`src/rtl/mem_arb_pkg.sv`:
```
// Shared types for the instruction/data memory port arbiter.
package mem_arb_pkg;

  typedef enum logic [1:0] {
    IDLE   = 2'd0,
    ACCESS = 2'd1,
    WAIT   = 2'd2,
    RESP   = 2'd3
  } arb_state_t;

  typedef enum logic {
    REQ_FETCH = 1'b0,
    REQ_DATA  = 1'b1
  } req_id_t;

endpackage

```
`src/rtl/arb_rr2.sv`:
```
// Two-requester round-robin picker: on a tie the requester not granted last wins.
module arb_rr2
  import mem_arb_pkg::*;
(
  input  logic    req_fetch,
  input  logic    req_data,
  input  req_id_t last_grant,
  output logic    any_req,
  output req_id_t winner
);

  // Pick a winner; a lone requester always wins, a tie alternates on last_grant
  always_comb begin
    any_req = req_fetch | req_data;
    winner  = REQ_FETCH;
    if (req_fetch && req_data) begin
      winner = (last_grant == REQ_DATA) ? REQ_FETCH : REQ_DATA;
    end else if (req_data) begin
      winner = REQ_DATA;
    end
  end

endmodule

```
`src/rtl/mem_port_arbiter.sv`:
```
// Shares the single-ported memory between instruction fetch and load/store,
// one transaction at a time, with a fixed read latency and registered outputs.
module mem_port_arbiter
  import mem_arb_pkg::*;
#(
  parameter int ADDR_W    = 32,
  parameter int DATA_W    = 32,
  parameter int READ_WAIT = 2
) (
  input  logic              clock,
  input  logic              reset,
  input  logic              if_req,
  input  logic [ADDR_W-1:0] if_addr,
  output logic              if_grant,
  output logic              if_valid,
  output logic [DATA_W-1:0] if_rdata,
  input  logic              d_req,
  input  logic              d_we,
  input  logic [ADDR_W-1:0] d_addr,
  input  logic [DATA_W-1:0] d_wdata,
  output logic              d_grant,
  output logic              d_valid,
  output logic [DATA_W-1:0] d_rdata,
  output logic [ADDR_W-1:0] mem_addr,
  output logic [DATA_W-1:0] mem_wdata,
  output logic              mem_wr,
  input  logic [DATA_W-1:0] mem_rdata,
  output logic              busy,
  output logic [1:0]        state_out
);

  localparam int CNT_W = (READ_WAIT > 1) ? $clog2(READ_WAIT) : 1;

  arb_state_t       state;
  req_id_t          last_grant;
  req_id_t          owner;
  req_id_t          winner;
  logic             any_req;
  logic             lat_we;
  logic [CNT_W-1:0] wait_cnt;

  arb_rr2 u_rr (
    .req_fetch  (if_req),
    .req_data   (d_req),
    .last_grant (last_grant),
    .any_req    (any_req),
    .winner     (winner)
  );

  assign busy      = (state != IDLE);
  assign state_out = state;

  // Transaction sequencer: every output is set on the edge that enters the state it belongs to
  always_ff @(posedge clock or posedge reset) begin
    if (reset) begin
      state      <= IDLE;
      last_grant <= REQ_DATA;
      owner      <= REQ_FETCH;
      lat_we     <= 1'b0;
      wait_cnt   <= '0;
      if_grant   <= 1'b0;
      if_valid   <= 1'b0;
      if_rdata   <= '0;
      d_grant    <= 1'b0;
      d_valid    <= 1'b0;
      d_rdata    <= '0;
      mem_addr   <= '0;
      mem_wdata  <= '0;
      mem_wr     <= 1'b0;
    end else begin
      if_grant <= 1'b0;
      d_grant  <= 1'b0;
      if_valid <= 1'b0;
      d_valid  <= 1'b0;
      mem_wr   <= 1'b0;
      case (state)
        IDLE: begin
          if (any_req) begin
            owner      <= winner;
            last_grant <= winner;
            state      <= ACCESS;
            if (winner == REQ_DATA) begin
              mem_addr  <= d_addr;
              mem_wdata <= d_wdata;
              mem_wr    <= d_we;
              lat_we    <= d_we;
              d_grant   <= 1'b1;
            end else begin
              mem_addr  <= if_addr;
              mem_wdata <= '0;
              lat_we    <= 1'b0;
              if_grant  <= 1'b1;
            end
          end
        end
        ACCESS: begin
          if (lat_we) begin
            d_valid <= 1'b1;
            state   <= RESP;
          end else begin
            wait_cnt <= CNT_W'(READ_WAIT - 1);
            state    <= WAIT;
          end
        end
        WAIT: begin
          if (wait_cnt == '0) begin
            if (owner == REQ_DATA) begin
              d_rdata <= mem_rdata;
              d_valid <= 1'b1;
            end else begin
              if_rdata <= mem_rdata;
              if_valid <= 1'b1;
            end
            state <= RESP;
          end else begin
            wait_cnt <= wait_cnt - CNT_W'(1);
          end
        end
        RESP: begin
          state <= IDLE;
        end
        default: begin
          state <= IDLE;
        end
      endcase
    end
  end

endmodule

```
`config.mk`:
```
export PLATFORM = asap7
export DESIGN_NAME = mem_port_arbiter
export DESIGN_NICKNAME = d
export VERILOG_FILES = /design/src/rtl/mem_arb_pkg.sv /design/src/rtl/arb_rr2.sv /design/src/rtl/mem_port_arbiter.sv
export SDC_FILE = /design/constraint.sdc
export NUM_CORES = 1
export LEC_CHECK = 0
export ABC_CLOCK_PERIOD_IN_PS = 541
export BUFFER_PORTS_ARGS = -buffer_cell BUFx4_ASAP7_75t_R
export CORE_ASPECT_RATIO = 1.75
export CORE_MARGIN = 1.5
export CORE_UTILIZATION = 46
export CORNER = TC
export CTS_CLUSTER_DIAMETER = 20
export DETAILED_ROUTE_END_ITERATION = 8
export GPL_TIMING_DRIVEN = 0
export PLACE_DENSITY = 0.81
export SKIP_LAST_GASP = 1
export SYNTH_ARGS = -nofsm -noshare
export SYNTH_HDL_FRONTEND = slang
export SYNTH_SLANG_ARGS = --single-unit
```
`constraint.sdc`:
```
# times in ps, capacitances in fF
create_clock -name clock -period 541 [get_ports clock]
set_input_delay 27.05 -clock clock [delete_from_list [all_inputs] [get_ports clock]]
set_output_delay 27.05 -clock clock [all_outputs]
set_load 0.5 [all_outputs]
```
==> results of run 1 <==
## critical path, cell delays in order, from the launching register on
cell and delay (ps):
DFFASRHQNx1 82, INVx1 38, BUFx2 42, BUFx4 33
## flip-flops by register name, indices dropped and copies added, names as in the netlist, 2 cells and up
name,cells
d_rdata,32
if_rdata,32
mem_addr,32
mem_wdata,32
state_out,2
## through the flow
stage          area (sq um)  total power (uW)
3_5_place_dp            127              1430
3_3_place_gp            126              1420
5_1_grt                 149              1860
4_1_cts                 149              1790
2_1_floorplan          95.1              1070
6_report                149              1810
## repair_timing
action                                  4_1_cts  5_1_grt
endpoints found under the setup margin        0        0
hold buffers                                224        5
hold endpoints to repair                    151        7
## cells by family after synthesis
family                 count (synthesis)  synth area share
XOR/XNOR                               1           0.00180
buffers and inverters                198             0.123
AND/OR/NAND/NOR                       71            0.0917
AO/OA/AOI/OAI                        139             0.191
other                                  1          0.000491
flip-flops                           139             0.592
## placed cells by master (no fill, tap or decap), types with 3 or more instances in the layout
master / n
BUFx6f: 6
BUFx10: 17
INVx1: 141
DFFASRHQNx1: 139
BUFx4: 269
AO222x2: 32
OR5x1: 64
AO32x1: 34
BUFx8: 4
BUFx2: 275
INVx4: 3
OA21x2: 66
TIEHIx1: 139
AO21x1: 3
INVx3: 5
## worst paths after layout
| path | from | endpoint | slack, ps |
|---|---|---|---|
| min in group clock | if_req | state_out[0] | 5 |
| max reg2reg | state_out[0] | mem_addr[15] | 249 |
| min reg2reg | mem_wdata[5] | mem_wdata[5] | 68 |
| min | reset | mem_addr[9] | 2 |
| max | state_out[0] | state_out[0] | 233 |
| max in group asynchronous | reset | last_grant | 367 |
## final cells by class
cell class,count,area (sq um),share of cell area
tie cells,139,6.08,0.0408
plain buffers,55,4.69,0.0315
clock inverters,9,0.744,0.00499
inverters,143,6.31,0.0424
well taps,134,3.91,0.0262
clock buffers,22,4.27,0.0287
repair buffers,499,44.9,0.301
multi-input cells,211,25.4,0.170
flip-flops and latches,139,52.7,0.354
## layer usage
metal  up-vias  share of wire  track usage
M6           0              0            0
M7           -              0            0
M5           0          0.068       0.0500
M3         813           0.56        0.293
M2        4617           0.27        0.209
M4         193           0.11       0.0479
M1        3135              -            -
## power by group
part	switching, uW	total [uW]	internal (uW)
Clock	124	293	169
Sequential	51.7	574	522
Combinational	395	942	546
Total	571	1810	1240
==> reports/metrics.csv, run 1 <==
stage,metric,value,unit
synthesis,Synth Cell Area,89.1,sq um
detailed_routing,drt first-iter violations,260,
detailed_routing,M4 routed WL,330,um
grt,largest net degree at the start of global routing,53,
cells_and_area,FILL cells,742,
grt,global-route wire length before repair,4.55,mm
detailed_routing,routed length on M2,794,um
die,Die Y,21.4,um
synthesis,"Seq/Total Area, Yosys",0.592,
synthesis,Synth Flop Type,DFFASRHQNx1,
grt,vias in the first global route,8514,
detailed_routing,DR pass1 iterations,4,
detailed_routing,drc violations,0,
worst_setup_path,crit end category,output pin,
cts,"Reg clk slew, reported paths",17,ps
placement,IO buf count,268,
job,Max-Cap Viols,0,
die,Die Area,289,sq um
worst_setup_path,kind of critical path,reg -> out,
timing,post-route setup TNS,0,ps
die,Chip Width,13.5,um
detailed_routing,via count,8758,
placement,pre-CTS worst setup slack,272,ps
detailed_routing,Final ANT Viol Nets,0,
cells_and_area,Layout area overhead,67.3,%
cts,clock sink count,139,
die,initial core utilization,0.470,
cells_and_area,non-filler cells in the finished layout,1351,
worst_setup_path,"Req. time, crit path",514,ps
run_status,status,finished clean,
synthesis,Synth cell types,24,
grt,GRT overflow,0,
cells_and_area,Ant. Diodes,0,
cts,Post-CTS Resized,0,
timing,RSZ-0062 raised after global routing,false,
timing,setup ws final,233,ps
placement,detailed placer's ending HPWL,2.10,mm
timing,minimum clock period after layout,308,ps
placement,DP Cell Count,1091,
grt,Total GRT Usage,0.125,
worst_setup_path,reg2reg path depth,6,
cts,Post-CTS Setup Repair Bufs,0,
timing,Final Max Tran Viols,0,
cells_and_area,Final Util,0.786,
cts,CTS max path bufs,2,
cts,clk root buf,BUFx4,
synthesis,top cells by area in the synthesized netlist,"DFFASRHQNx1 (59%), OR5x1 (8.4%), OA21x2 (7.6%)",
timing,Worst Skew,5.70,ps
detailed_routing,Vias/cell,6.48,
synthesis,"Avg Cell Area, Syn",0.162,sq um
timing,Tcrit/Tclk final,0.570,
detailed_routing,Routed WL,2.99,mm
synthesis,Yosys reg bits,139,
timing,Max Clk Rate,3240,MHz
worst_setup_path,WP data arrival,281,ps
detailed_routing,DR WL M3,1.67,mm
cells_and_area,Layout Nets,1338,
cts,worst skew pair latency,84,ps
synthesis,top cell type by total area after synthesis,DFFASRHQNx1,
worst_setup_path,crit path launch type,flop,
power,worst vdd ir,5810,uV
timing,final setup vio count,0,
timing,worst hold slack,1.64,ps
detailed_routing,DR WL/cell,2.21,um
placement,gpl congestion,0.565,
synthesis,Yosys warnings,1,
cts,H-tree Lvls,4,
timing,Worst Tran Pin Value,110,ps
cells_and_area,share of cells above drive strength 1,0.568,
synthesis,most common cell in the netlist,INVx1,
synthesis,Synth top cells by count,"INVx1 (142), DFFASRHQNx1 (139), OA21x2 (66)",
die,Core ar.,190,sq um
timing,Final Hold Fails,0,
timing,Slew headroom,0.657,
synthesis,ys async rst share,1.00,
worst_setup_path,CP max FO,10,
die,# IOs,269,
power,leakage power,0.113,uW
synthesis,Yosys top cell area share,0.592,
synthesis,Mapped Cells,549,
power,PwrDens,12100,nW/um^2
cts,CTS tree,built,
die,Row Count,67,
cts,CTS buffer count,17,
hold_path,worst min path class,in -> async,
Note: power is estimated with default switching activity, not from simulation.
==> run 2, diff against run 1 <==
--- a/config.mk
+++ b/config.mk
@@ -5,7 +5,7 @@
 export SDC_FILE = /design/constraint.sdc
 export NUM_CORES = 1
 export LEC_CHECK = 0
-export ABC_CLOCK_PERIOD_IN_PS = 541
+export ABC_CLOCK_PERIOD_IN_PS = 255
 export BUFFER_PORTS_ARGS = -buffer_cell BUFx4_ASAP7_75t_R
 export CORE_ASPECT_RATIO = 1.75
 export CORE_MARGIN = 1.5
==> constraint.sdc (replaced) <==
# times in ps, capacitances in fF
create_clock -name clock -period 255 [get_ports clock]
set_input_delay 12.75 -clock clock [delete_from_list [all_inputs] [get_ports clock]]
set_output_delay 12.75 -clock clock [all_outputs]
set_load 0.5 [all_outputs]
==> reports/metrics.csv, run 2 (synthesis gave the netlist of run 1 again) <==
stage,metric,value,unit,change
power,Tot Pwr,3930,uW,was 1810 uW
die,Row Count,67,,unchanged
timing,Final Max Tran Viols,0,,unchanged
detailed_routing,Vias/cell,6.58,,was 6.48
die,Die Y,21.4,um,unchanged
timing,Final Hold Fails,0,,unchanged
die,initial core utilization,0.470,,unchanged
power,Logic pwr share,0.531,,was 0.521
die,Core ar.,190,sq um,unchanged
power,leakage power,0.125,uW,was 0.113 uW
hold_path,worst min path class,in -> reg,,was in -> async
detailed_routing,DR WL/cell,2.39,um,was 2.21 um
power,Clk pwr share,0.157,,was 0.162
placement,detailed placer's ending HPWL,2.09,mm,was 2.10 mm
run_status,status,finished clean,,unchanged
timing,Worst Skew,5.56,ps,was 5.70 ps
power,register share of total power,0.311,,was 0.317
worst_setup_path,crit end category,output pin,,unchanged
cells_and_area,multi-input logic area,25.4,sq um,about the same
power,PwrDens,24600,nW/um^2,"was 12,100 nW/um^2"
detailed_routing,DR pass1 iterations,5,,was 4
timing,minimum clock period after layout,255,ps,
timing,Slew headroom,0.679,,was 0.657
die,Die Area,289,sq um,unchanged
grt,global-route wire length before repair,4.53,mm,was 4.55 mm
worst_setup_path,crit path launch type,flop,,unchanged
placement,Post-Place Cell Area,127,sq um,unchanged
timing,Worst Tran Pin Value,103,ps,was 110 ps
die,# IOs,269,,unchanged
cells_and_area,Layout Nets,1480,,"was 1,338"
cts,CTS tree,built,,unchanged
worst_setup_path,cell family with most CP delay,buffers and inverters,,unchanged
power,cell-internal power,2640,uW,was 1240 uW
power,sw power,1290,uW,was 572 uW
die,Chip Width,13.5,um,unchanged
cts,clk root buf,BUFx4,,unchanged
cts,CTS max path bufs,2,,unchanged
timing,Tcrit/Tclk final,0.999,,
detailed_routing,via count,9835,,"was 8,758"
timing,Max Clk Rate,3930,MHz,
placement,gpl congestion,0.565,,about the same
cts,H-tree Lvls,4,,unchanged
power,sw frac,0.328,,was 0.316
detailed_routing,Final ANT Viol Nets,0,,unchanged
worst_setup_path,WP data arrival,242,ps,was 281 ps
detailed_routing,Routed WL,3.57,mm,was 2.99 mm
cells_and_area,Ant. Diodes,0,,unchanged
worst_setup_path,crit path cell chain,"INVx2, BUFx3, BUFx4",,"was INVx1, BUFx2, BUFx4"
cells_and_area,Layout area overhead,79.7,%,was 67.3%
job,Max-Cap Viols,0,,unchanged
worst_setup_path,"Req. time, crit path",242,ps,was 514 ps
power,worst vdd ir,13100,uV,was 5810 uV
cells_and_area,register area,52.7,sq um,unchanged
timing,final setup vio count,0,,unchanged
detailed_routing,drc violations,0,,unchanged
timing,RSZ-0062 raised after global routing,true,,was false
grt,largest net degree at the start of global routing,48,,was 53
cells_and_area,FILL cells,693,,was 742
cells_and_area,"most common cell after layout, fill and taps aside",BUFx2,,unchanged
cts,CTS buffer count,17,,unchanged
grt,GRT overflow,0,,unchanged
worst_setup_path,kind of critical path,reg -> out,,unchanged
timing,post-route setup TNS,0,ps,unchanged
placement,IO buf count,268,,unchanged
cells_and_area,Final Instance Area,160,sq um,was 149 sq um
cells_and_area,Final Util,0.845,,was 0.786
cells_and_area,most frequent cells in the layout,"BUFx2 (399), BUFx4 (268), DFFASRHQNx1 (139), TIEHIx1 (139), INVx1 (138)",,"was BUFx2 (275), BUFx4 (269), INVx1 (141)"
timing,worst hold slack,2.60,ps,was 1.64 ps
grt,Total GRT Usage,0.124,,was 0.125
cts,worst skew pair latency,85,ps,was 84 ps
worst_setup_path,Crit path largest cell delay,75,ps,was 82 ps
worst_setup_path,Worst path slowest cell,DFFASRHQNx1,,unchanged
worst_setup_path,worst path bufs/invs,3,,unchanged
worst_setup_path,CP max FO,10,,unchanged
cells_and_area,share of cells above drive strength 1,0.617,,was 0.568
cts,"Reg clk slew, reported paths",15,ps,was 17 ps
cts,clock sink count,139,,unchanged
grt,vias in the first global route,8573,,"was 8,514"
detailed_routing,drt first-iter violations,233,,was 260
-- run 2: final timing paths --
check | depth (start not counted) | slack, ps | to | start
worst max-delay path | 3 | 0.2 | state_out[0] | state_out[0]
max in group asynchronous | 6 | 140 | last_grant | reset
worst min register to register | 2 | 69 | mem_wdata[7] | mem_wdata[7]
worst max register to register | 5 | 3 | mem_addr[8] | state_out[0]
min in group asynchronous | 5 | 4 | mem_wr | reset
worst min-delay path | 4 | 3 | d_rdata[2] | mem_rdata[2]
-- run 2: cell type report --
type | count | area share
inverter | 143 | 0.0398
tie | 139 | 0.0380
clock buffer | 21 | 0.0243
sequential | 139 | 0.329
tap | 134 | 0.0244
buffer | 55 | 0.0329
clock inverter | 11 | 0.00665
multi-input combinational | 211 | 0.159
timing repair buffer | 641 | 0.346
-- run 2: stage by stage --
stage | cells | worst slack [ps]
2_1_floorplan | 687 | 12.0
3_3_place_gp | 1089 | -11.7
3_5_place_dp | 1091 | -13.2
4_1_cts | 1355 | -5.85
5_1_grt | 1494 | -9.05
6_report | 1494 | 0.229
-- run 2: worst register-to-register path, stage by stage, from the launching register on --
cell	delay, ps
DFFASRHQNx1	75
AND2x4	34
OA211x2	41
BUFx6f	25
BUFx12f	24
AO222x2	43
-- run 2: per-layer routing --
metal	track usage	vias up	wire length, um
M1	-	3420	-
M7	0.00233	-	6
M4	0.0484	219	426
M6	0	2	0
M5	0.0571	2	277
M2	0.209	5129	903
M3	0.286	1063	1960
-- run 2: power groups by stage --
| stage | clock [uW] | sequential (uW) | combinational (uW) |
|---|---|---|---|
| floorplan | 0 | 1210 | 1050 |
| global placement | 0 | 1220 | 1790 |
| detailed placement | 0 | 1230 | 1820 |
| CTS | 616 | 1210 | 1970 |
| global route | 638 | 1240 | 2160 |
| finish | 618 | 1220 | 2090 |
-- run 2: repair_timing --
action                                 CTS  global route
endpoints found under the hold margin  179            65
setup buffers                            5             2
hold buffers                           227           137
resized for setup                       13            15
setup endpoints to repair               71            96
pin swaps                                1             2
==> run 3, diff against run 2 <==
--- a/config.mk
+++ b/config.mk
@@ -9,12 +9,13 @@
 export BUFFER_PORTS_ARGS = -buffer_cell BUFx4_ASAP7_75t_R
 export CORE_ASPECT_RATIO = 1.75
 export CORE_MARGIN = 1.5
-export CORE_UTILIZATION = 46
+export CORE_UTILIZATION = 47
 export CORNER = TC
+export CTS_BUF_LIST = BUFx4_ASAP7_75t_R BUFx8_ASAP7_75t_R
 export CTS_CLUSTER_DIAMETER = 20
 export DETAILED_ROUTE_END_ITERATION = 8
 export GPL_TIMING_DRIVEN = 0
-export PLACE_DENSITY = 0.81
+export PLACE_DENSITY = 0.82
 export SKIP_LAST_GASP = 1
 export SYNTH_ARGS = -nofsm -noshare
 export SYNTH_HDL_FRONTEND = slang
==> reports/metrics.csv, run 3 (synthesis gave the netlist of run 1 again) <==
stage,metric,value,unit,change
run_status,status,"finished, violations left",,was finished clean
run_status,violated checks,negative setup slack,,
cells_and_area,Layout Nets,1405,,"was 1,480"
timing,setup ws final,-11.7,ps,was 0.229 ps
worst_setup_path,Worst path slowest cell,DFFASRHQNx1,,unchanged
detailed_routing,M4 routed WL,421,um,was 426 um
worst_setup_path,cell family with most CP delay,compound AO/OA/AOI/OAI gates,,was buffers and inverters
cts,H-tree Lvls,4,,unchanged
power,PwrDens,24700,nW/um^2,"was 24,600 nW/um^2"
cts,CTS tree,built,,unchanged
die,Die Y,21.2,um,was 21.4 um
detailed_routing,drc violations,0,,unchanged
worst_setup_path,"most used cell, CP",BUFx6f,,
cells_and_area,Final Util,0.821,,was 0.845
worst_setup_path,crit end category,flop,,was output pin
timing,Slew headroom,0.627,,was 0.679
worst_setup_path,setup slack of the most critical reg-to-reg path,-12,ps,was 3 ps
detailed_routing,DR pass1 iterations,4,,was 5
worst_setup_path,Critical Path Stages,6,,was 3
detailed_routing,DR WL M3,1.88,mm,was 1.96 mm
power,worst vdd ir,10700,uV,"was 13,100 uV"
die,Row Count,67,,unchanged
detailed_routing,drt first-iter violations,181,,was 233
placement,IO buf count,268,,unchanged
cts,CTS max path bufs,2,,unchanged
cts,clock sink count,139,,unchanged
worst_setup_path,reg2reg path depth,6,,was 5
job,Max-Cap Viols,0,,unchanged
worst_setup_path,"Req. time, crit path",324,ps,was 242 ps
detailed_routing,routed length on M2,848,um,was 903 um
cells_and_area,register area,52.7,sq um,unchanged
detailed_routing,via count,9356,,"was 9,835"
worst_setup_path,crit path launch type,flop,,unchanged
timing,Tcrit/Tclk final,1.05,,was 0.999
worst_setup_path,Worst R2R Start,state_out[0],,unchanged
power,leakage power,0.118,uW,was 0.125 uW
cts,worst skew pair latency,78,ps,was 85 ps
timing,Final Hold Fails,0,,unchanged
grt,largest net degree at the start of global routing,56,,was 48
worst_setup_path,Critical path origin,state_out[0],,unchanged
placement,gpl congestion,0.560,,was 0.565
timing,final setup vio count,34,,was 0
timing,minimum clock period after layout,267,ps,was 255 ps
worst_setup_path,Worst setup endpoint,mem_addr[27],,was state_out[0]
worst_setup_path,Crit path largest cell delay,77,ps,was 75 ps
worst_setup_path,CP max FO,6,,was 10
die,Core ar.,188,sq um,was 190 sq um
worst_setup_path,kind of critical path,reg -> reg,,was reg -> out
grt,GRT overflow,0,,unchanged
hold_path,worst min path class,in -> reg,,unchanged
cts,CTS buffer count,17,,unchanged
detailed_routing,Routed WL,3.40,mm,was 3.57 mm
die,# IOs,269,,unchanged
cts,clk root buf,BUFx4,,unchanged
timing,Worst Skew,4.92,ps,was 5.56 ps
worst_setup_path,endpoint of the worst-slack reg-to-reg timing path,mem_addr[27],,was mem_addr[8]
placement,Post-Place Cell Area,127,sq um,unchanged
timing,Final Max Tran Viols,0,,unchanged
detailed_routing,DR WL/cell,2.40,um,was 2.39 um
cells_and_area,Final Instance Area,154,sq um,was 160 sq um
cts,"Reg clk slew, reported paths",17,ps,was 15 ps
cells_and_area,"most common cell after layout, fill and taps aside",BUFx2,,unchanged
grt,Total GRT Usage,0.131,,was 0.124
worst_setup_path,WP data arrival,336,ps,was 242 ps
timing,Max Clk Rate,3750,MHz,was 3930 MHz
worst_setup_path,worst path bufs/invs,3,,unchanged
cells_and_area,FILL cells,731,,was 693
cells_and_area,Ant. Diodes,0,,unchanged
grt,global-route wire length before repair,4.68,mm,was 4.53 mm
cells_and_area,multi-input logic area,25.4,sq um,about the same
placement,detailed placer's ending HPWL,2.07,mm,was 2.09 mm
timing,RSZ-0062 raised after global routing,true,,unchanged
die,Die Area,284,sq um,was 289 sq um
detailed_routing,Final ANT Viol Nets,0,,unchanged
grt,vias in the first global route,8734,,"was 8,573"
timing,Worst Tran Pin Value,120,ps,was 103 ps
detailed_routing,Vias/cell,6.60,,was 6.58
worst_setup_path,crit path cell chain,"AND2x4, BUFx6f, OA211x2, BUFx6f, BUFx6f, AO222x2",,"was INVx2, BUFx3, BUFx4"
die,Chip Width,13.4,um,was 13.5 um
hold_path,HP Start,if_addr[13],,was mem_rdata[2]
die,initial core utilization,0.475,,was 0.470
cells_and_area,share of cells above drive strength 1,0.592,,was 0.617
cells_and_area,Layout area overhead,72.9,%,was 79.7%
cells_and_area,most frequent cells in the layout,"BUFx2 (322), BUFx4 (271), INVx1 (139), DFFASRHQNx1 (139), TIEHIx1 (139)",,"was BUFx2 (399), BUFx4 (268), DFFASRHQNx1 (139), TIEHIx1 (139), INVx1 (138)"
## run 3: cell types whose count changed in the layout (fill, tap and decap cells not counted)
cell,delta
INVx2,+4
INVx4,-2
AND4x2,-2
BUFx2,-77
AND4x1,+2
BUFx6f,+2
BUFx4f,+3
INVx1,+1
INVx5,-3
BUFx3,-6
BUFx10,-17
BUFx4,+3
INVx6,-3
BUFx8,+18
## run 3: routing by layer
layer,share of wire,vias to the layer above,GRT usage
M7,0,-,0
M6,0,0,0
M5,0.073,0,0.0575
M4,0.12,221,0.0508
M3,0.55,955,0.304
M2,0.25,4912,0.217
M1,-,3268,-
## run 3: stage by stage
stage	total power (uW)	hold WS, ps	instances	setup slack [ps]	setup TNS [ps]
3_3_place_gp	3010	45.4	1089	-15.6	-434
5_1_grt	3920	-0.403	1417	-16.8	-472
2_1_floorplan	2260	19.5	687	12.0	0
3_5_place_dp	3040	40.5	1091	-12.8	-561
6_report	3810	2.18	1417	-11.7	-245
4_1_cts	3710	-31.9	1357	-9.67	-265
## run 3: worst min-delay path by stage
stage / endpoint / slack (ps) / cells after the start
after floorplan: mem_wr / 20 / 1
after CTS: mem_addr[14] / -32 / 2
after global routing: mem_addr[13] / -0.4 / 4
final: mem_addr[13] / 2 / 4
after detailed placement: if_rdata[6] / 40 / 2
after global placement: mem_wr / 45 / 2
## run 3: worst min-delay path: stages
cell	delay, ps
BUFx2	15
BUFx4	24
BUFx2	18
AO222x2	25
## run 3: power breakdown
part           switching [uW]  leakage, uW  internal, uW
Combinational             881       0.0888          1190
Clock                     241      0.00543           280
Sequential                113       0.0243          1110
Total                    1230        0.118          2580
## run 3: repair_timing
| action | in CTS | in global routing |
|---|---|---|
| gates resized for setup | 16 | 10 |
| cloned | 1 | 0 |
| endpoints found under the hold margin | 171 | 38 |
| setup buffers | 7 | 1 |
| endpoints found under the setup margin | 71 | 75 |
| pin swaps | 1 | 1 |
| hold buffers | 228 | 59 |
## run 3: area by class of cell
type,count,share of cell area
plain buffers,55,0.0346
clock buffers,22,0.0236
clock inverters,8,0.00350
inverters,143,0.0412
multi-input cells,211,0.165
flip-flops and latches,139,0.342
well taps,134,0.0254
tie cells,139,0.0395
repair buffers,566,0.325
